This design was run with modified .lib files in place of the original ASAP7 PDK's. Gate delays, capacitances and power were changed (see the excerpt below), so these are not the results of the original ASAP7. The PDK's .lef, .gds and wire RC files are unchanged.

===== config.mk =====
export PLATFORM = asap7
export DESIGN_NAME = pixel_write_sink
export DESIGN_NICKNAME = d
export VERILOG_FILES = /design/src/rtl/pixel_write_sink_pkg.sv /design/src/rtl/pixel_fifo.sv /design/src/rtl/pixel_write_sink.sv
export SDC_FILE = /design/constraint.sdc
export NUM_CORES = 1
export LEC_CHECK = 0
export BC_NLDM_LIB_FILES = /design/modified/asap7sc7p5t_AO_RVT_FF_nldm_211120.lib /design/modified/asap7sc7p5t_INVBUF_RVT_FF_nldm_220122.lib /design/modified/asap7sc7p5t_OA_RVT_FF_nldm_211120.lib /design/modified/asap7sc7p5t_SIMPLE_RVT_FF_nldm_211120.lib /design/modified/asap7sc7p5t_SEQ_RVT_FF_nldm_220123.lib
export BUFFER_PORTS_ARGS = -buffer_cell BUFx2_ASAP7_75t_R
export CAP_MARGIN = 40
export CORE_MARGIN = 0.5
export CORE_UTILIZATION = 60
export CORNER = BC
export CTS_CLUSTER_DIAMETER = 25
export DETAILED_ROUTE_END_ITERATION = 6
export PLACE_DENSITY = 0.93
export RECOVER_POWER = 100
export SYNTH_ARGS = -nofsm -noshare
export SYNTH_HDL_FRONTEND = slang
export SYNTH_SLANG_ARGS = --single-unit

===== constraint.sdc =====
# times in ps, capacitances in fF
create_clock -name clock -period 530 [get_ports clock]
set_clock_uncertainty 15 [all_clocks]
set_input_delay 132.5 -clock clock [delete_from_list [all_inputs] [get_ports clock]]
set_output_delay 132.5 -clock clock [all_outputs]
set_load 2 [all_outputs]

===== src/rtl/pixel_write_sink_pkg.sv =====
// rtl/pixel_write_sink_pkg.sv - shared screen geometry and framebuffer entry types
package pixel_write_sink_pkg;

  localparam int SCREEN_W  = 160;
  localparam int SCREEN_H  = 120;
  localparam int FB_ADDR_W = 15;
  localparam int COLOUR_W  = 3;
  localparam int ENTRY_W   = FB_ADDR_W + COLOUR_W;

  typedef struct packed {
    logic [FB_ADDR_W-1:0] addr;
    logic [COLOUR_W-1:0]  colour;
  } pixel_entry;

endpackage


===== src/rtl/pixel_fifo.sv =====
// rtl/pixel_fifo.sv - synchronous FIFO for buffered framebuffer writes
module pixel_fifo #(
  parameter int DEPTH = 4,
  parameter int WIDTH = 18
) (
  input  logic                     clock,
  input  logic                     reset,
  input  logic                     push,
  input  logic [WIDTH-1:0]         push_data,
  input  logic                     pop,
  output logic [WIDTH-1:0]         pop_data,
  output logic                     full,
  output logic                     empty,
  output logic [$clog2(DEPTH):0]   count
);

  localparam int PTR_W = $clog2(DEPTH);
  localparam logic [PTR_W:0] FULL_COUNT = (PTR_W+1)'(DEPTH);

  logic [WIDTH-1:0] mem [DEPTH];
  logic [PTR_W-1:0] wr_ptr;
  logic [PTR_W-1:0] rd_ptr;

  // The caller only pushes into a full FIFO when it also pops that cycle.
  always_ff @(posedge clock) begin
    if (push) begin
      mem[wr_ptr] <= push_data;
    end
  end

  always_ff @(posedge clock) begin
    if (reset) begin
      wr_ptr <= '0;
      rd_ptr <= '0;
      count  <= '0;
    end else begin
      if (push) wr_ptr <= wr_ptr + 1'b1;
      if (pop)  rd_ptr <= rd_ptr + 1'b1;
      case ({push, pop})
        2'b10:   count <= count + 1'b1;
        2'b01:   count <= count - 1'b1;
        default: count <= count;
      endcase
    end
  end

  assign pop_data = mem[rd_ptr];
  assign full     = (count == FULL_COUNT);
  assign empty    = (count == '0);

endmodule


===== src/rtl/pixel_write_sink.sv =====
// rtl/pixel_write_sink.sv - bounds-checks drawer pixel writes and streams them to the framebuffer
module pixel_write_sink
  import pixel_write_sink_pkg::*;
#(
  parameter int DEPTH    = 4,
  parameter int SCREEN_W = pixel_write_sink_pkg::SCREEN_W,
  parameter int SCREEN_H = pixel_write_sink_pkg::SCREEN_H
) (
  input  logic                 clock,
  input  logic                 reset,
  input  logic [7:0]           vga_x,
  input  logic [6:0]           vga_y,
  input  logic [COLOUR_W-1:0]  vga_colour,
  input  logic                 vga_write,
  input  logic                 clear_flags,
  output logic                 fifo_full,
  output logic                 overflow,
  output logic [7:0]           dropped_count,
  output logic [FB_ADDR_W-1:0] mem_addr,
  output logic [COLOUR_W-1:0]  mem_data,
  output logic                 mem_we,
  input  logic                 mem_ready
);

  localparam int CNT_W = $clog2(DEPTH) + 1;
  localparam logic [CNT_W-1:0] DEPTH_C = CNT_W'(DEPTH);
  localparam logic [7:0] X_LIMIT = 8'(SCREEN_W);
  localparam logic [6:0] Y_LIMIT = 7'(SCREEN_H);

  logic                 in_bounds;
  logic                 fifo_push;
  logic                 fifo_pop;
  logic                 fifo_empty;
  logic [CNT_W-1:0]     fifo_count;
  logic [FB_ADDR_W-1:0] y_ext;
  pixel_entry           push_entry;
  pixel_entry           head_entry;

  assign in_bounds = (vga_x < X_LIMIT) && (vga_y < Y_LIMIT);

  // y*160 as two shifts so no multiplier is needed.
  assign y_ext      = {8'b0, vga_y};
  assign push_entry = '{addr:   (y_ext << 7) + (y_ext << 5) + {7'b0, vga_x},
                        colour: vga_colour};

  assign fifo_pop  = !fifo_empty && (!mem_we || mem_ready);
  assign fifo_push = vga_write && in_bounds && ((fifo_count < DEPTH_C) || fifo_pop);

  pixel_fifo #(
    .DEPTH (DEPTH),
    .WIDTH (ENTRY_W)
  ) u_fifo (
    .clock     (clock),
    .reset     (reset),
    .push      (fifo_push),
    .push_data (push_entry),
    .pop       (fifo_pop),
    .pop_data  (head_entry),
    .full      (fifo_full),
    .empty     (fifo_empty),
    .count     (fifo_count)
  );

  always_ff @(posedge clock) begin
    if (reset) begin
      mem_we   <= 1'b0;
      mem_addr <= '0;
      mem_data <= '0;
    end else if (fifo_pop) begin
      mem_we   <= 1'b1;
      mem_addr <= head_entry.addr;
      mem_data <= head_entry.colour;
    end else if (mem_ready) begin
      mem_we   <= 1'b0;
    end
  end

  // clear_flags wins over a same-cycle increment or overflow event.
  always_ff @(posedge clock) begin
    if (reset || clear_flags) begin
      overflow      <= 1'b0;
      dropped_count <= '0;
    end else begin
      if (vga_write && in_bounds && !fifo_push) begin
        overflow <= 1'b1;
      end
      if (vga_write && !in_bounds && (dropped_count != 8'hff)) begin
        dropped_count <= dropped_count + 8'd1;
      end
    end
  end

endmodule

===== asap7_excerpts/config.mk =====
# Excerpt of asap7/config.mk
# The design's config.mk overrides what is set with ?=.
export DONT_USE_CELLS          = *x1p*_ASAP7* *xp*_ASAP7*
export DONT_USE_CELLS          += SDF* ICG*
export PLACE_DENSITY ?= 0.60
export MIN_ROUTING_LAYER       ?= M2
export MIN_CLK_ROUTING_LAYER   ?= M4
export MAX_ROUTING_LAYER       ?= M7

===== asap7_excerpts/tech.lef =====
# Excerpt of asap7/lef/asap7_tech_1x_201209.lef
LAYER M1
  TYPE ROUTING ;
  DIRECTION VERTICAL ;
  PITCH 0.036 ;
  WIDTH 0.018 ;
END M1
LAYER M2
  TYPE ROUTING ;
  DIRECTION HORIZONTAL ;
  WIDTH 0.018 ;
  PITCH 0.045 0.036 ;
END M2
LAYER M3
  TYPE ROUTING ;
  DIRECTION VERTICAL ;
  PITCH 0.036 ;
  WIDTH 0.018 ;
END M3
LAYER M4
  TYPE ROUTING ;
  DIRECTION HORIZONTAL ;
  PITCH 0.048 ;
  WIDTH 0.024 ;
END M4
LAYER M5
  TYPE ROUTING ;
  DIRECTION VERTICAL ;
  PITCH 0.048 ;
  WIDTH 0.024 ;
END M5
LAYER M6
  TYPE ROUTING ;
  DIRECTION HORIZONTAL ;
  PITCH 0.064 ;
  WIDTH 0.032 ;
END M6
LAYER M7
  TYPE ROUTING ;
  DIRECTION VERTICAL ;
  PITCH 0.064 ;
  WIDTH 0.032 ;
  TYPE ROUTING ;
  DIRECTION VERTICAL ;
END M7
# Excerpt of asap7/lef/asap7sc7p5t_28_R_1x_220121a.lef
SITE asap7sc7p5t
  CLASS CORE ;
  SIZE 0.054 BY 0.270 ;
END asap7sc7p5t

===== asap7_excerpts/setRC.tcl =====
# Excerpt of asap7/setRC.tcl
# kohm/um and fF/um, for estimates until the routed wires are extracted.
set_layer_rc -layer M2 -resistance 4.62311E-02 -capacitance 1.84542E-01
set_layer_rc -layer M3 -resistance 3.63251E-02 -capacitance 1.53955E-01
set_layer_rc -layer M4 -resistance 2.03083E-02 -capacitance 1.89434E-01
set_layer_rc -layer M5 -resistance 1.93005E-02 -capacitance 1.71593E-01
set_layer_rc -layer M6 -resistance 1.18619E-02 -capacitance 1.76146E-01
set_layer_rc -layer M7 -resistance 1.25311E-02 -capacitance 1.47030E-01
set_wire_rc -signal -resistance 3.23151E-02 -capacitance 1.73323E-01
set_wire_rc -clock -resistance 5.13971E-02 -capacitance 1.44549E-01

===== asap7_excerpts/modified/cells.lib =====
/* modified .lib: these are not the original PDK's values */
/* Excerpt of the modified library that the flow read. Cells: for some kinds of gate, the type with
   the most total area after synthesis of run 1. It also covers part of the worst setup path after
   synthesis of run 1. Some of that path's arcs have their delay table, with only the index points
   near the path's slews and loads. Of an arc's conditions, only those that set its delay on the
   path are kept. Further tables are examples, with their first few index points only. Units and
   nominal conditions, the same in each file, are given once. Other cells, attributes and tables are
   omitted. */
/* /design/modified/asap7sc7p5t_AO_RVT_FF_nldm_211120.lib (modified) */
library (asap7sc7p5t_AO_RVT_FF_nldm_211120) {
  delay_model : table_lookup;
  capacitive_load_unit (1,ff);
  leakage_power_unit : "1pW";
  time_unit : "1ps";
  voltage_unit : "1V";
  input_threshold_pct_fall : 50;
  input_threshold_pct_rise : 50;
  nom_voltage : 0.77;
  output_threshold_pct_fall : 50;
  output_threshold_pct_rise : 50;
  slew_lower_threshold_pct_fall : 10;
  slew_lower_threshold_pct_rise : 10;
  slew_upper_threshold_pct_fall : 90;
  slew_upper_threshold_pct_rise : 90;
  lu_table_template (delay_template_7x7_x1) {
    variable_1 : input_net_transition;
    variable_2 : total_output_net_capacitance;
  }
  cell (AO21x1_ASAP7_75t_R) {
    area : 0.08748;
    leakage_power () {
      value : 78.7345;
    }
    pin (Y) {
      direction : output;
      function : "(A1 * A2) + (B)";
    }
    pin (A1) {
      direction : input;
      capacitance : 0.77501;
    }
    pin (A2) {
      direction : input;
      capacitance : 0.792716;
    }
    pin (B) {
      direction : input;
      capacitance : 0.793079;
    }
  }
  cell (AOI22x1_ASAP7_75t_R) {
    area : 0.1458;
    pin (Y) {
      direction : output;
      function : "(!A1 * !B1) + (!A1 * !B2) + (!A2 * !B1) + (!A2 * !B2)";
      timing () {
        related_pin : "B2";
        timing_sense : negative_unate;
        timing_type : combinational;
        when : "(!A1 * !A2 * B1)";
        cell_fall (delay_template_7x7_x1) {
          index_1 ("40, 80");
          index_2 ("0.72, 1.44");
          values ( \
            "18.2716, 21.393", \
            "23.0629, 27.0655" \
          );
        }
      }
    }
    pin (A1) {
      direction : input;
      capacitance : 1.49864;
    }
    pin (A2) {
      direction : input;
      capacitance : 1.6687;
    }
    pin (B1) {
      direction : input;
      capacitance : 1.37899;
    }
    pin (B2) {
      direction : input;
      capacitance : 1.5607;
    }
  }
}
/* /design/modified/asap7sc7p5t_INVBUF_RVT_FF_nldm_220122.lib (modified) */
library (asap7sc7p5t_INVBUF_RVT_FF_nldm_211120) {
  lu_table_template (delay_template_7x7_x1) {
    variable_1 : input_net_transition;
    variable_2 : total_output_net_capacitance;
  }
  cell (BUFx2_ASAP7_75t_R) {
    area : 0.0729;
    leakage_power () {
      value : 92.1973;
    }
    pin (Y) {
      direction : output;
      function : "A";
      timing () {
        related_pin : "A";
        timing_sense : positive_unate;
        timing_type : combinational;
        cell_rise (delay_template_7x7_x1) {
          index_1 ("5, 10, 20");
          index_2 ("5.76, 11.52, 23.04");
          values ( \
            "27.908, 39.16, 61.2796", \
            "30.139, 41.3889, 63.5025", \
            "34.0654, 45.3138, 67.443" \
          );
        }
      }
    }
    pin (A) {
      direction : input;
      capacitance : 0.530879;
    }
  }
  cell (INVx1_ASAP7_75t_R) {
    area : 0.04374;
    leakage_power () {
      value : 34.8993;
    }
    pin (Y) {
      direction : output;
      function : "!A";
      timing () {
        related_pin : "A";
        timing_sense : negative_unate;
        timing_type : combinational;
        cell_fall (delay_template_7x7_x1) {
          index_1 ("20, 40, 80, 160");
          index_2 ("0.72, 1.44, 2.88");
          values ( \
            "6.62285, 9.04258, 12.7794", \
            "8.32241, 11.5849, 16.6379", \
            "10.3294, 14.7072, 21.3787", \
            "12.499, 18.3384, 27.29" \
          );
        }
      }
    }
    pin (A) {
      direction : input;
      capacitance : 0.676879;
    }
  }
}
/* /design/modified/asap7sc7p5t_OA_RVT_FF_nldm_211120.lib (modified) */
library (asap7sc7p5t_OA_RVT_FF_nldm_211120) {
  lu_table_template (delay_template_7x7_x1) {
    variable_1 : input_net_transition;
    variable_2 : total_output_net_capacitance;
  }
  power_lut_template (power_template_7x7_x1) {
    variable_1 : input_transition_time;
    variable_2 : total_output_net_capacitance;
  }
  cell (OA21x2_ASAP7_75t_R) {
    area : 0.10206;
    leakage_power () {
      value : 151.543;
    }
    pin (Y) {
      direction : output;
      function : "(A1 * B) + (A2 * B)";
      timing () {
        related_pin : "A1";
        timing_sense : positive_unate;
        timing_type : combinational;
        cell_rise (delay_template_7x7_x1) {
          index_1 ("5, 10, 20");
          index_2 ("1.44, 2.88, 5.76");
          values ( \
            "18.1471, 21.0833, 26.1127", \
            "19.8428, 22.7797, 27.8052", \
            "23.0938, 26.0005, 31.0157" \
          );
        }
      }
      internal_power () {
        related_pin : "B";
        when : "(!A1 * A2)";
        rise_power (power_template_7x7_x1) {
          index_1 ("5, 10");
          index_2 ("1.44, 2.88");
          values ( \
            "0.210045, 0.219765", \
            "0.204337, 0.213413" \
          );
        }
      }
    }
    pin (A1) {
      direction : input;
      capacitance : 0.649275;
    }
    pin (A2) {
      direction : input;
      capacitance : 0.680915;
    }
    pin (B) {
      direction : input;
      capacitance : 0.668137;
    }
  }
}
/* /design/modified/asap7sc7p5t_SIMPLE_RVT_FF_nldm_211120.lib (modified) */
library (asap7sc7p5t_SIMPLE_RVT_FF_nldm_250407) {
  lu_table_template (delay_template_7x7) {
    variable_1 : input_net_transition;
    variable_2 : total_output_net_capacitance;
  }
  power_lut_template (power_template_7x7) {
    variable_1 : input_transition_time;
    variable_2 : total_output_net_capacitance;
  }
  cell (AND2x2_ASAP7_75t_R) {
    area : 0.08748;
    cell_leakage_power : 159.018;
    leakage_power () {
      value : 159.018;
    }
    pin (Y) {
      direction : output;
      function : "(A * B)";
      timing () {
        related_pin : "A";
        timing_sense : positive_unate;
        timing_type : combinational;
        cell_fall (delay_template_7x7) {
          index_1 ("5, 10, 20, 40, 80, 160");
          index_2 ("1.44, 2.88");
          values ( \
            "15.0847, 17.386", \
            "16.8196, 19.121", \
            "20.212, 22.5146", \
            "25.5832, 27.9874", \
            "33.1908, 35.7956", \
            "44.1692, 47.0677" \
          );
        }
      }
    }
    pin (A) {
      direction : input;
      capacitance : 0.63339;
    }
    pin (B) {
      direction : input;
      capacitance : 0.646252;
    }
  }
  cell (FAx1_ASAP7_75t_R) {
    area : 0.20412;
    cell_leakage_power : 157.064;
    leakage_power () {
      value : 157.064;
    }
    pin (CON) {
      direction : output;
      function : "(!A * !B) + (!A * !CI) + (!B * !CI)";
    }
    pin (SN) {
      direction : output;
      function : "(A * B * !CI) + (A * !B * CI) + (!A * B * CI) + (!A * !B * !CI)";
      timing () {
        related_pin : "CON";
        timing_sense : negative_unate;
        timing_type : combinational_fall;
        when : "(A * B * !CI)";
        cell_fall (delay_template_7x7) {
          index_1 ("80, 160");
          index_2 ("1.44, 2.88, 5.76");
          values ( \
            "29.5189, 40.7714, 58.412", \
            "36.786, 51.8174, 75.5187" \
          );
        }
      }
    }
    pin (A) {
      direction : input;
      capacitance : 2.08415;
    }
    pin (B) {
      direction : input;
      capacitance : 2.28682;
    }
    pin (CI) {
      direction : input;
      capacitance : 1.68432;
    }
  }
  cell (NAND2x1_ASAP7_75t_R) {
    area : 0.08748;
    cell_leakage_power : 148.967;
    leakage_power () {
      value : 148.967;
    }
    pin (Y) {
      direction : output;
      function : "(!A) + (!B)";
      timing () {
        related_pin : "A";
        timing_sense : negative_unate;
        timing_type : combinational;
        cell_rise (delay_template_7x7) {
          index_1 ("10, 20, 40");
          index_2 ("5.76, 11.52");
          values ( \
            "28.291, 46.9924", \
            "32.5358, 51.2882", \
            "41.1927, 59.9453" \
          );
        }
      }
      internal_power () {
        related_pin : "B";
        rise_power (power_template_7x7) {
          index_1 ("5, 10, 20");
          index_2 ("0.72, 1.44, 2.88");
          values ( \
            "0.295251, 0.322805, 0.348016", \
            "0.269286, 0.293192, 0.320998", \
            "0.260107, 0.274408, 0.293594" \
          );
        }
      }
    }
    pin (A) {
      direction : input;
      capacitance : 1.13293;
    }
    pin (B) {
      direction : input;
      capacitance : 1.13458;
    }
  }
  cell (NOR2x1_ASAP7_75t_R) {
    area : 0.08748;
    cell_leakage_power : 61.9284;
    leakage_power () {
      value : 61.9284;
    }
    pin (Y) {
      direction : output;
      function : "(!A * !B)";
      timing () {
        related_pin : "A";
        timing_sense : negative_unate;
        timing_type : combinational;
        cell_rise (delay_template_7x7) {
          index_1 ("5, 10, 20");
          index_2 ("0.72, 1.44, 2.88");
          values ( \
            "6.93307, 8.86336, 12.6387", \
            "8.1784, 10.1703, 13.9646", \
            "9.78279, 12.1577, 16.3737" \
          );
        }
      }
    }
    pin (A) {
      direction : input;
      capacitance : 1.02407;
    }
    pin (B) {
      direction : input;
      capacitance : 1.03794;
    }
  }
  cell (OR3x1_ASAP7_75t_R) {
    area : 0.08748;
    cell_leakage_power : 113.578;
    leakage_power () {
      value : 113.578;
    }
    pin (Y) {
      direction : output;
      function : "(A) + (B) + (C)";
      timing () {
        related_pin : "A";
        timing_sense : positive_unate;
        timing_type : combinational;
        cell_rise (delay_template_7x7) {
          index_1 ("5, 10");
          index_2 ("0.72, 1.44");
          values ( \
            "10.7844, 13.0314", \
            "12.3036, 14.5534" \
          );
        }
      }
    }
    pin (A) {
      direction : input;
      capacitance : 0.725601;
    }
    pin (B) {
      direction : input;
      capacitance : 0.680638;
    }
    pin (C) {
      direction : input;
      capacitance : 0.717357;
    }
  }
  cell (XNOR2x2_ASAP7_75t_R) {
    area : 0.16038;
    cell_leakage_power : 158.996;
    leakage_power () {
      value : 158.996;
    }
    pin (Y) {
      direction : output;
      function : "(A * B) + (!A * !B)";
      timing () {
        related_pin : "A";
        timing_sense : non_unate;
        timing_type : combinational;
        cell_rise (delay_template_7x7) {
          index_1 ("5, 10");
          index_2 ("1.44, 2.88, 5.76");
          values ( \
            "23.8456, 26.4531, 31.1345", \
            "25.1743, 27.788, 32.4647" \
          );
        }
      }
    }
    pin (A) {
      direction : input;
      capacitance : 1.09306;
    }
    pin (B) {
      direction : input;
      capacitance : 1.02448;
    }
  }
}
/* /design/modified/asap7sc7p5t_SEQ_RVT_FF_nldm_220123.lib (modified) */
library (asap7sc7p5t_SEQ_RVT_FF_nldm_220123) {
  lu_table_template (delay_template_7x7) {
    variable_1 : input_net_transition;
    variable_2 : total_output_net_capacitance;
  }
  power_lut_template (passive_power_template_7x1) {
    variable_1 : input_transition_time;
  }
  cell (DFFHQNx1_ASAP7_75t_R) {
    area : 0.2916;
    leakage_power () {
      value : 262.215;
    }
    pin (QN) {
      direction : output;
      function : "IQN";
      timing () {
        related_pin : "CLK";
        timing_sense : non_unate;
        timing_type : rising_edge;
        cell_rise (delay_template_7x7) {
          index_1 ("5, 10, 20");
          index_2 ("0.72, 1.44");
          values ( \
            "26.3288, 28.9272", \
            "27.5557, 30.1231", \
            "29.5555, 32.1555" \
          );
        }
      }
    }
    pin (CLK) {
      direction : input;
      capacitance : 0.480249;
      internal_power () {
        when : "(!D * !QN)";
        fall_power (passive_power_template_7x1) {
          index_1 ("5, 10, 20");
          values ( \
            "0.510957, 0.506832, 0.503161" \
          );
        }
      }
    }
    pin (D) {
      direction : input;
      capacitance : 0.571642;
    }
    ff (IQN,IQNN) {
      clocked_on : "CLK";
      next_state : "!D";
    }
  }
}

# results with the modified .lib
# After elaboration in Yosys (flattened, before gate mapping)
# Memory sizes are Yosys's and may differ from the RTL's. A register that Yosys moved wholly into a read port is not among the register bits.
# Index checks and enable logic that the tools add are counted.
[classes] n_eq_ne=4 magnitude_cmp=3 n_reduce_logical=17 mux=5 n_addsub=7
[ops] cell="adder 14 x 12 -> 15 bit" n=1
[ops] cell="adder 15 x 8 -> 15 bit" n=1
[ops] cell="adder 8 x 1 -> 8 bit (second input constant)" n=1
[ops] cell="< comparator 8 bit (second input constant)" n=1
[ops] cell="inequality test 8 bit (second input constant)" n=1
[ops] cell="logical AND 1 bit" n=7
[ops] cell="< comparator 7 bit (second input constant)" n=1
[ops] cell="one-hot mux 3 bit (2 select lines)" n=1
[ops] cell="adder 2 x 1 -> 2 bit (second input constant)" n=2
[ops] cell="zero test 1 bit" n=4
[ops] cell="2-to-1 mux 1 bit" n=4
[ops] cell="nonzero test 2 bit" n=2
[ops] cell="adder 3 x 1 -> 3 bit (second input constant)" n=1
[ops] cell="== test 3 bit (second input constant)" n=1
[ops] cell="zero test 3 bit" n=1
[ops] cell="logical OR 1 bit" n=3
[ops] cell="< comparator 3 bit (second input constant)" n=1
[ops] cell="subtractor 3 x 1 -> 3 bit (second input constant)" n=1
[ops] cell="== test 2 x 1 -> 1 bit (second input constant)" n=1
[ops] cell="== test 2 bit (second input constant)" n=1
[totals] inputBits=23 out_inout_bits=29 reg_bits=17 mem_bits_rw=72 wordCells=43 mem_count=1
[mem_list] memory="u_fifo.mem" depth=4 word_bits=18 read_ports=1 rd_clocked_by_memory_dff=1 write_ports=1 line_no="pixel_fifo.sv:20" source="logic [WIDTH-1:0] mem [DEPTH];"

# Depth between registers and ports, before layout
# Gate-level depths: netlist of run 1.
[logic_depth] word_depth=7 mapped_depth=10 ltp_nobuf=10

# By module
# Synthesis of run 1 repeated with hierarchy kept, for this count alone.
[hier_totals] hier_cells=638 area_unflattened_um2=81.517
[by_module_without_submodules] mod="pixel_fifo" cells_each=421 n_inst=1 area_per_inst_um2=55.433 seq_area_each_um2=23.620
[by_module_without_submodules] mod="pixel_write_sink" cells_each=217 n_inst=1 area_per_inst_um2=26.084 seq_area_each_um2=8.165

# Worst setup path after synthesis of run 1
# No wires, ideal clock.
[synth_timing] kind="input port to flip-flop" startpoint="input vga_y[2]" endpoint="memory u_fifo.mem[0][16]" stages=10 n_path_buf=1 arrival_time_ps=463.7 required_time_ps=505.2 slack_ps=41.5 setup_ps=9.8 cell_sequence="BUFx2 INVx1 FAx1 AND2x2 FAx1 INVx1 AND2x2 AO221x1 NAND2x1 AOI22x1"
[synth_via] elab_chain_len=6 elab_cells_between_ends=8
[synth_rtl] item="start: declaration" line_no="pixel_write_sink.sv:12" source="input logic [6:0] vga_y,"
[synth_rtl] item="parallel branches: the longest is 6 deep, another holds adder 14 x 12 -> 15 bit"
[synth_rtl] item="end: declaration" line_no="pixel_fifo.sv:20"
# Several ways; the timed one is not identified.

# Worst setup path in the final report of run 1
[layout_timing] startpoint="input vga_y[2]" endpoint="memory u_fifo.mem[3][16]"
# The elaborated chain is that of the path after synthesis.

# The excerpt's cells in the synthesized netlist of run 1
[synth_cells_by_type] cell_type="DFFHQNx1" n=107 total_area_um2=31.201
[synth_cells_by_type] cell_type="NAND2x1" n=70 total_area_um2=6.124
[synth_cells_by_type] cell_type="OA21x2" n=56 total_area_um2=5.715
[synth_cells_by_type] cell_type="AO21x1" n=53 total_area_um2=4.636
[synth_cells_by_type] cell_type="AND2x2" n=43 total_area_um2=3.762
[synth_cells_by_type] cell_type="INVx1" n=79 total_area_um2=3.455
[synth_cells_by_type] cell_type="NOR2x1" n=30 total_area_um2=2.624
[synth_cells_by_type] cell_type="BUFx2" n=26 total_area_um2=1.895
[synth_cells_by_type] cell_type="XNOR2x2" n=11 total_area_um2=1.764
[synth_cells_by_type] cell_type="OR3x1" n=19 total_area_um2=1.662
[synth_cells_by_type] cell_type="FAx1" n=3 total_area_um2=0.612
[synth_cells_by_type] cell_type="AOI22x1" n=4 total_area_um2=0.583
[synth_cells_by_type] cell_type="other types (28)" n=138 total_area_um2=16.534
[synth_cells_by_type] cell_type="total" n=639 total_area_um2=80.569

# Cell delays on the worst setup path before layout of run 1
# No wires, ideal clock.
[synth_path_start] kind="input port to flip-flop" input_arrival_ps=132.5
[synth_arcs] cell_type="BUFx2" pins="A -> Y" edge_in_out="rise -> rise" in_slew_ps=0.0 output_load_fF=8.18 arc_delay_ps=30.4
[synth_arcs] cell_type="INVx1" pins="A -> Y" edge_in_out="rise -> fall" in_slew_ps=39.2 output_load_fF=1.68 arc_delay_ps=12.3
[synth_arcs] cell_type="FAx1" pins="CI -> CON" edge_in_out="fall -> rise" in_slew_ps=15.2 output_load_fF=4.16 arc_delay_ps=45.4
[synth_arcs] cell_type="FAx1" pins="CON -> SN" edge_in_out="rise -> fall" in_slew_ps=81.4 output_load_fF=3.41 arc_delay_ps=44.3
[synth_arcs] cell_type="AND2x2" pins="A -> Y" edge_in_out="fall -> fall" in_slew_ps=69.7 output_load_fF=2.82 arc_delay_ps=33.7
[synth_arcs] cell_type="FAx1" pins="CI -> CON" edge_in_out="fall -> rise" in_slew_ps=12.8 output_load_fF=3.00 arc_delay_ps=36.6
[synth_arcs] cell_type="INVx1" pins="A -> Y" edge_in_out="rise -> fall" in_slew_ps=73.3 output_load_fF=0.62 arc_delay_ps=9.4
[synth_arcs] cell_type="AND2x2" pins="A -> Y" edge_in_out="fall -> fall" in_slew_ps=13.6 output_load_fF=0.66 arc_delay_ps=16.8
[synth_arcs] cell_type="AO221x1" pins="A1 -> Y" edge_in_out="fall -> fall" in_slew_ps=5.8 output_load_fF=5.03 arc_delay_ps=42.5
[synth_arcs] cell_type="NAND2x1" pins="A -> Y" edge_in_out="fall -> rise" in_slew_ps=37.7 output_load_fF=5.84 arc_delay_ps=40.5
[synth_arcs] cell_type="AOI22x1" pins="B2 -> Y" edge_in_out="rise -> fall" in_slew_ps=54.3 output_load_fF=0.57 arc_delay_ps=19.3
[synth_path_end] arrival_time_ps=463.7 required_time_ps=505.2 slack_ps=41.5

# results with the modified .lib
==> results_dict.tcl, run 1 <==
set metrics [dict create \
    status "complete, no violations" \
    synthesis.nets 665 \
    grt_pass1_wl_um 2342 \
    wl_um 1426 \
    cp-start-kind "primary input" \
    first_iter_violations 168 \
    post-cts-setup-buffers 0 \
    grt_max_degree 30 \
    insertion_delay_ps 73 \
    cts_tree "done" \
    die_x_um 12.59 \
    postCtsHoldBufs 0 \
    cts_max_level 3 \
    wire_per_inst_um 1.894 \
    p_leak_nw 81.76 \
    post-route-cell-area_um2 85.07 \
    peakVddDrop_uv 3930 \
    cts_made_buffers 9 \
    dp_hpwl_um 984.5 \
    worstPathArrival_ps 464 \
    drc 0 \
    postSynthAreaPerCell_um2 0.1261 \
    setup_viol 0 \
    grt_pass1_vias 5157 \
    min_period_over_period_pct 77.62 \
    slew_violations 0 \
    holdWs_ps 17.62 \
    rsz0062_at_grt "false" \
    synth_cell_types 40 \
    fillCellCount 641 \
    max_freq_mhz 2431 \
    cp_max_fo 10 \
    via_per_inst 7.250 \
    finalHoldViolCount 0 \
    dr_wl_m3_um 752 \
    dpl_cell_area_um2 83.76 \
    critical_path_class "primary input to register" \
    start_util_pct 61.77 \
    syn_area_um2 80.57 \
    synth_cells 639 \
    track_usage_pct 11.33 \
    ys.flop_type "DFFHQNx1" \
    cts_resized 0 \
    setup_tns_ps 0 \
    min_period_ps 411.4 \
    async_flop_share_pct 0 \
    endpoint_kind "register" \
    drtAntennaViolNets 0 \
    ys_seq_elements 107 \
    ys_seq_area_share_pct 38.73 \
    dieArea_um2 158.5 \
    port_buffers 51 \
    dr.pass1.iters 3 \
    die_height_um 12.59 \
    wl_m4_um 113 \
    worst_pin_slew_ps 191.5 \
    yosys_warnings 1 \
    grt_overflow 0 \
    gp_congestion 0.5043 \
    dr_total_vias 5459 \
    root_buffer "BUFx4" \
    maxSlewHeadroom_pct 40.15 \
    p_per_area_nw_per_um2 12450 \
    wl_m2_um 519 \
    drive_above_1_share_pct 37.22 \
    area_growth_pct 5.592 \
    cts.sinks 107 \
    diodes 0 \
    core_area_um2 130.4 \
    cap_violations 0 \
    critPathRequiredTime_ps 583 \
    pin_count 52 \
    path_clk_slew_ps 29 \
    hold_path_class "register to register" \
    final_nets 691 \
    clk_path_buf_depth 2 \
    rows 42 \
]
cell usage in the layout (no fill, tap or decap), types with 4 or more instances in the layout:
cell type	netlist	layout
NOR2x1	30	30
OA211x2	37	37
OA31x2	4	4
INVx1	79	79
OR4x1	7	8
OR3x1	19	20
OR2x2	14	15
AND2x2	43	43
XNOR2x2	11	11
AND3x1	21	21
BUFx4	0	9
AO21x1	53	53
AOI22x1	4	4
OA21x2	56	56
AOI211x1	8	8
NAND2x1	70	70
DFFHQNx1	107	107
BUFx2	26	57
per-layer routing:
| metal | vias up | GRT usage [%] | part of all wire [%] |
|---|---|---|---|
| M7 | - | 0 | 0 |
| M6 | 0 | 0 | 0 |
| M5 | 0 | 3.249 | 2.8 |
| M4 | 49 | 2.559 | 7.9 |
| M3 | 304 | 24.08 | 53 |
| M2 | 2955 | 25.02 | 36 |
| M1 | 2151 | - | - |
stage by stage:
step	total power [W]	utilization (%)	std cells	setup WS (ps)
global placement	0.0008782	63.82	736	52.29
floorplan	0.0008288	-	639	41.52
CTS	0.001064	65.52	753	119.9
global route	0.001094	65.22	753	110.1
detailed placement	0.0008954	64.22	738	41.30
finish	0.001059	65.22	753	118.6
state kept, by name (all words and copies together) (netlist names):
name and flops:
mem_addr 15, mem_data 3, u_fifo.wr_ptr 2, u_fifo.count 3, overflow 1, u_fifo.mem 72, mem_we 1, u_fifo.rd_ptr 2
dropped_count 8
where the power goes:
group / leakage [nW] / internal, W / switching, W
Combinational: 51.6 / 0.000261 / 0.000231
Sequential: 28.7 / 0.000326 / 0.0000670
Clock: 1.43 / 0.0000804 / 0.0000937
cell usage after synthesis (8+ instances only):
library cell  number  share of area, %
DFFHQNx1         107                39
INVx1             79               4.3
NAND2x1           70               7.6
OA21x2            56               7.1
AO21x1            53               5.8
AND2x2            43               4.7
OA211x2           37               5.4
NOR2x1            30               3.3
BUFx2             26               2.4
AND3x1            21               2.3
OR3x1             19               2.1
OR2x2             14               1.5
XNOR2x2           11               2.2
AOI211x1           8               1.7
final timing paths:
check,from,endpoint,slack [ps],cells past startpoint
worst max-delay path,vga_y[2],u_fifo.mem[3][16]$_DFFE_PP_,119,10
worst min-delay path,u_fifo.mem[2][16]$_DFFE_PP_,u_fifo.mem[2][16]$_DFFE_PP_,18,1
worst max register to register,u_fifo.count[2]$_SDFFE_PP0P_,u_fifo.mem[1][13]$_DFFE_PP_,226,6
worst min register to register,u_fifo.mem[2][16]$_DFFE_PP_,u_fifo.mem[2][16]$_DFFE_PP_,18,1
critical path, cell delays in order:
cell	delay (ps)
BUFx2	32
INVx1	13
FAx1	78
AND2x2	29
FAx1	39
INVx1	10
AND2x2	17
AO221x1	46
NAND2x1	45
AOI22x1	21
area by class of cell:
type | instances | area [µm²] | area share (%)
multi-input combinational | 410 | 41.79 | 49.12
sequential | 107 | 31.20 | 36.68
timing repair buffer | 58 | 4.491 | 5.278
inverter | 79 | 3.455 | 4.062
tap | 84 | 2.449 | 2.879
clock buffer | 11 | 1.429 | 1.680
clock inverter | 4 | 0.2624 | 0.3085
logic make-up after synthesis:
family | count (synthesis) | synth area share (%)
buffers and inverters | 122 | 9.247
AND/OR/NAND/NOR | 219 | 24.76
adder cells (fa/ha/maj) | 3 | 0.7600
XOR/XNOR | 14 | 2.787
flip-flops | 107 | 38.73
AO/OA/AOI/OAI | 174 | 23.72
Power figures use the tool's default switching activity.
==> run 2: changes to the inputs <==
==> constraint.sdc (replaced) <==
# times in ps, capacitances in fF
create_clock -name clock -period 410 [get_ports clock]
set_clock_uncertainty 15 [all_clocks]
set_input_delay 102.5 -clock clock [delete_from_list [all_inputs] [get_ports clock]]
set_output_delay 102.5 -clock clock [all_outputs]
set_load 2 [all_outputs]
# results with the modified .lib
==> run 2 against run 1 <==
  * Sequential share of layout area is 0.61 points lower
  * Wire length decreased by 0.14%
  * Largest power group unchanged
  * Utilization up 1.1 points
  * Global-route usage down 0.063 points
  * First-iteration DRC count decreased by 51%
  * Hold slack better by 0.70 ps
  * Combinational power grew 30%
  * Flip-flop and latch count unchanged
  * Sequential power grew 28%
==> results_dict.tcl, run 2 (synthesized netlist as in run 1, its figures left out) <==
set metrics [dict create \
    maxSlewHeadroom_pct 43.59 \
    rows 42 \
    first_iter_violations 83 \
    largest_reg_flops 72 \
    die_height_um 12.59 \
    worstPathArrival_ps 410 \
    fillCellCount 628 \
    wire_per_inst_um 1.857 \
    final_nets 704 \
    max_freq_mhz 2773 \
    holdWs_ps 18.32 \
    worstReg2RegStart "mem_we$_SDFFE_PP0P_" \
    dr_total_vias 5495 \
    clk_path_buf_depth 2 \
    min_period_over_period_pct 87.96 \
    drc 0 \
    largest-register "u_fifo.mem" \
    reg_top3 "u_fifo.mem (72), mem_addr (15), dropped_count (8)" \
    status "complete, no violations" \
    cp_slowest_cell "FAx1" \
    dp_hpwl_um 996.3 \
    critical_path_class "primary input to register" \
    rr_worst_depth 7 \
    gp_congestion 0.5202 \
    worst_pin_slew_ps 180.5 \
    port_buffers 51 \
    seq_area_um2 31.20 \
    p_per_area_nw_per_um2 16380 \
    min_from "u_fifo.mem[3][16]$_DFFE_PP_" \
    wl_um 1424 \
    cp-start-kind "primary input" \
    root_buffer "BUFx4" \
    post-route-cell-area_um2 86.50 \
    path_clk_slew_ps 30 \
    dieArea_um2 158.5 \
    cp_max_fo 7 \
    critPathRequiredTime_ps 459 \
    die_x_um 12.59 \
    holdPathEnd "u_fifo.mem[3][16]$_DFFE_PP_" \
    drive_above_1_share_pct 38.95 \
    cts_resized 0 \
    cap_violations 0 \
    grt_max_degree 32 \
    finalHoldViolCount 0 \
    final_util_pct 66.32 \
    postCtsHoldBufs 0 \
    timing.rr.end "u_fifo.mem[0][16]$_DFFE_PP_" \
    layout_common_cells "107 x DFFHQNx1, 78 x INVx1, 69 x NAND2x1, 64 x BUFx2, 56 x OA21x2" \
    path_cells "BUFx2, INVx1, FAx1, AND2x2, FAx1, INVx1, AND2x2, AO221x1, XNOR2x2, AO21x2" \
    rsz0062_at_grt "false" \
    multi_input_area_um2 41.86 \
    post-cts-setup-buffers 0 \
    r2r_slack_ps 102 \
    min_path_cells 1 \
    layout_commonest_cell "DFFHQNx1" \
    area_growth_pct 7.365 \
    p_leak_nw 82.75 \
    cts_max_level 3 \
    wl_m2_um 518 \
    endpoint_kind "register" \
    peakVddDrop_uv 5627 \
    core_area_um2 130.4 \
    wl_m4_um 98 \
    min_period_ps 360.6 \
    dpl_cell_area_um2 84.67 \
    start_util_pct 61.77 \
    max_stage_delay_ps 79 \
    crit_start "vga_y[0]" \
    grt_pass1_wl_um 2357 \
    pin_count 52 \
    drtAntennaViolNets 0 \
    grt_overflow 0 \
    setup_viol 0 \
    grt_pass1_vias 5239 \
    track_usage_pct 11.26 \
    cts.sinks 107 \
    total_power_w 0.001417 \
    via_per_inst 7.164 \
    hold_path_class "register to register" \
    insertion_delay_ps 74 \
    diodes 0 \
    cts_made_buffers 9 \
    cts_tree "done" \
    dr.pass1.iters 4 \
    slew_violations 0 \
    dr_wl_m3_um 769 \
]
run 2: critical path, delay by kind of cell:
kind	cells	cell delay, ps
AO/OA/AOI/OAI	2	71
XOR/XNOR	1	37
adder cells (fa/ha/maj)	2	117
buffers and inverters	3	36
AND/OR/NAND/NOR	2	44
run 2: routing by layer:
metal	up-vias	share of wire, %	GRT usage (%)
M7	-	0	0
M6	0	0.070	0
M5	2	2.5	2.859
M4	54	6.9	2.435
M3	282	54	24.52
M2	2979	36	24.61
M1	2178	-	-
run 2: area by class of cell:
class	instances	share of cell area [%]
Timing Repair Buffer	71	6.135
Tap cell	84	2.832
Clock buffer	14	2.377
Inverter	79	4.045
Sequential cell	107	36.07
Clock inverter	2	0.1517
Multi-Input combinational cell	410	48.39
run 2: power breakdown:
group | leakage, nW | internal, W | switching, W | total [W]
logic | 52.1 | 0.000337 | 0.000304 | 0.000641
registers | 28.7 | 0.000422 | 0.0000821 | 0.000504
clock network | 1.97 | 0.000148 | 0.000124 | 0.000272
total | 82.8 | 0.000907 | 0.000510 | 0.00142
run 2: per-stage QoR:
stage | cells | setup slack [ps] | setup TNS, ps
2_1_floorplan | 639 | -22.55 | -208.6
3_3_place_gp | 751 | -10.59 | -68.54
3_5_place_dp | 751 | -21.46 | -192.1
4_1_cts | 767 | 54.49 | 0
5_1_grt | 767 | 40.85 | 0
6_report | 767 | 49.36 | 0
run 2: worst max-delay path by stage:
stage	depth (start not counted)	slack (ps)	to
3_3_place_gp	10	-11	u_fifo.mem[2][14]$_DFFE_PP_
3_5_place_dp	10	-21	u_fifo.mem[2][14]$_DFFE_PP_
2_1_floorplan	10	-23	u_fifo.mem[2][14]$_DFFE_PP_
5_1_grt	10	41	u_fifo.mem[2][14]$_DFFE_PP_
6_report	10	49	u_fifo.mem[2][14]$_DFFE_PP_
4_1_cts	10	54	u_fifo.mem[2][14]$_DFFE_PP_
==> run 3: changes to the inputs <==
--- a/config.mk
+++ b/config.mk
@@ -13,6 +13,7 @@
 export CORNER = BC
 export CTS_CLUSTER_DIAMETER = 25
 export DETAILED_ROUTE_END_ITERATION = 6
+export GPL_TIMING_DRIVEN = 0
 export PLACE_DENSITY = 0.93
 export RECOVER_POWER = 100
 export SYNTH_ARGS = -nofsm -noshare
# results with the modified .lib
==> run 3 against run 2 <==
  * Global-route usage grew 1.2 points
  * Register-to-register slack worse by 4 ps
  * Sequential share of layout area is 0.84 points lower
  * Maximum frequency shrank 8.3%
  * Critical path depth is the same
  * Combinational power grew 5.0%
  * First-iteration DRC count is 75% higher
  * Clock power increased by 12%
  * Via count grew 3.4%
  * Final cell count increased by 2.5%
  * Critical path type unchanged
  * Die area unchanged
  * Power increased by 4.0%
==> results_dict.tcl, run 3 (synthesized netlist as in run 1, its figures left out) <==
set metrics [dict create \
    status "complete, no violations" \
    cts_resized 0 \
    seq_area_um2 31.20 \
    postCtsHoldBufs 0 \
    max_stage_delay_ps 98 \
    dr.pass1.iters 4 \
    clk_path_buf_depth 2 \
    cts.sinks 107 \
    worst_pin_slew_ps 108.7 \
    critPathRequiredTime_ps 461 \
    worstPathArrival_ps 444 \
    final.setup.worst_slack_ps 16.72 \
    min_from "u_fifo.mem[0][16]$_DFFE_PP_" \
    first_iter_violations 145 \
    total_power_w 0.001474 \
    diodes 0 \
    dr_total_vias 5681 \
    dp_hpwl_um 1151 \
    track_usage_pct 12.44 \
    reg_top3 "u_fifo.mem (72), mem_addr (15), dropped_count (8)" \
    peakVddDrop_uv 4963 \
    path_cells "BUFx2, INVx1, FAx1, AND2x2, FAx1, INVx1, AND2x2, AO221x2, XNOR2x2, AO21x2" \
    drtAntennaViolNets 0 \
    drive_above_1_share_pct 40.74 \
    setup_viol 0 \
    min_period_ps 393.3 \
    die_height_um 12.59 \
    root_buffer "BUFx4" \
    cts_made_buffers 9 \
    area_growth_pct 9.917 \
    fillCellCount 633 \
    cp_max_fo 7 \
    multi_input_area_um2 41.90 \
    dieArea_um2 158.5 \
    worstReg2RegStart "mem_we$_SDFFE_PP0P_" \
    die_x_um 12.59 \
    final_nets 723 \
    layout_common_cells "107 x DFFHQNx1, 84 x BUFx2, 78 x INVx1, 69 x NAND2x1, 56 x OA21x2" \
    endpoint_kind "register" \
    drc 0 \
    rows 42 \
    start_util_pct 61.77 \
    hold_path_class "register to register" \
    place_ws_ps -60.43 \
    layout_commonest_cell "DFFHQNx1" \
    gp_congestion 0.5587 \
    core_area_um2 130.4 \
    critical_path_class "primary input to register" \
    finalHoldViolCount 0 \
    port_buffers 47 \
    post-cts-setup-buffers 0 \
    p_leak_nw 85.56 \
    holdWs_ps 18.97 \
    min_period_over_period_pct 95.92 \
    path_clk_slew_ps 31 \
    via_per_inst 7.228 \
    maxSlewHeadroom_pct 66.04 \
    largest-register "u_fifo.mem" \
    crit_start "vga_y[0]" \
    cap_violations 0 \
    final_util_pct 67.90 \
    p_per_area_nw_per_um2 16650 \
    grt_overflow 0 \
    wl_um 1582 \
    grt_max_degree 18 \
    cp-start-kind "primary input" \
    cts_tree "done" \
    grt_pass1_wl_um 2535 \
    wire_per_inst_um 2.013 \
    grt_pass1_vias 5483 \
    slew_violations 0 \
    rsz0062_at_grt "false" \
    largest_reg_flops 72 \
    cp_slowest_cell "FAx1" \
    max_freq_mhz 2543 \
    insertion_delay_ps 74 \
    setup_tns_ps 0 \
    pin_count 52 \
    cts_max_level 3 \
]
==> run 3: cell types whose count changed in the layout (fill, tap and decap cells not counted), sizes merged <==
| cell | before | now |
|---|---|---|
| INV | 81 | 82 |
| BUF | 85 | 103 |
==> run 3: power by group <==
group	internal [W]	switching (W)	leakage [nW]
Sequential	0.000422	0.0000740	28.7
Clock	0.000177	0.000129	2.38
Combinational	0.000350	0.000323	54.5
==> run 3: metrics by stage <==
step / std cells / cell area (µm²)
5_1_grt: 786 / 88.56
6_report: 786 / 88.56
2_1_floorplan: 639 / 80.88
4_1_cts: 786 / 89.27
3_3_place_gp: 770 / 86.75
3_5_place_dp: 770 / 86.75
==> run 3: path summary, 6_finish.rpt <==
path / to / slack (ps) / cells after the start
worst min-delay path: u_fifo.mem[0][16]$_DFFE_PP_ / 19 / 1
worst max register to register: u_fifo.mem[1][16]$_DFFE_PP_ / 98 / 7
worst max-delay path: u_fifo.mem[2][14]$_DFFE_PP_ / 17 / 10
worst min register to register: u_fifo.mem[0][16]$_DFFE_PP_ / 19 / 1
==> run 3: worst max-delay path, delay by kind of cell <==
family | cells | cell delay, ps
compound gates | 2 | 68
fa+ha+maj | 2 | 140
xor+xnor | 1 | 35
simple gates | 2 | 55
buf+inv | 3 | 40
==> run 3: metal layers <==
metal / wire length (µm) / global-route usage, % / vias to the layer above
M7: 0 / 0 / -
M5: 56 / 4.445 / 0
M4: 125 / 2.211 / 67
M6: 0 / 0 / 0
M1: - / - / 2216
M3: 827 / 26.71 / 343
M2: 572 / 26.93 / 3055
==> run 3: layout make-up <==
type | instances | share of cell area [%]
Inverter | 79 | 3.951
Tap cell | 84 | 2.766
Sequential cell | 107 | 35.23
Multi-Input combinational cell | 410 | 47.32
Clock inverter | 3 | 0.2470
Timing Repair Buffer | 47 | 3.869
Clock buffer | 13 | 2.601
Buffer | 43 | 4.017
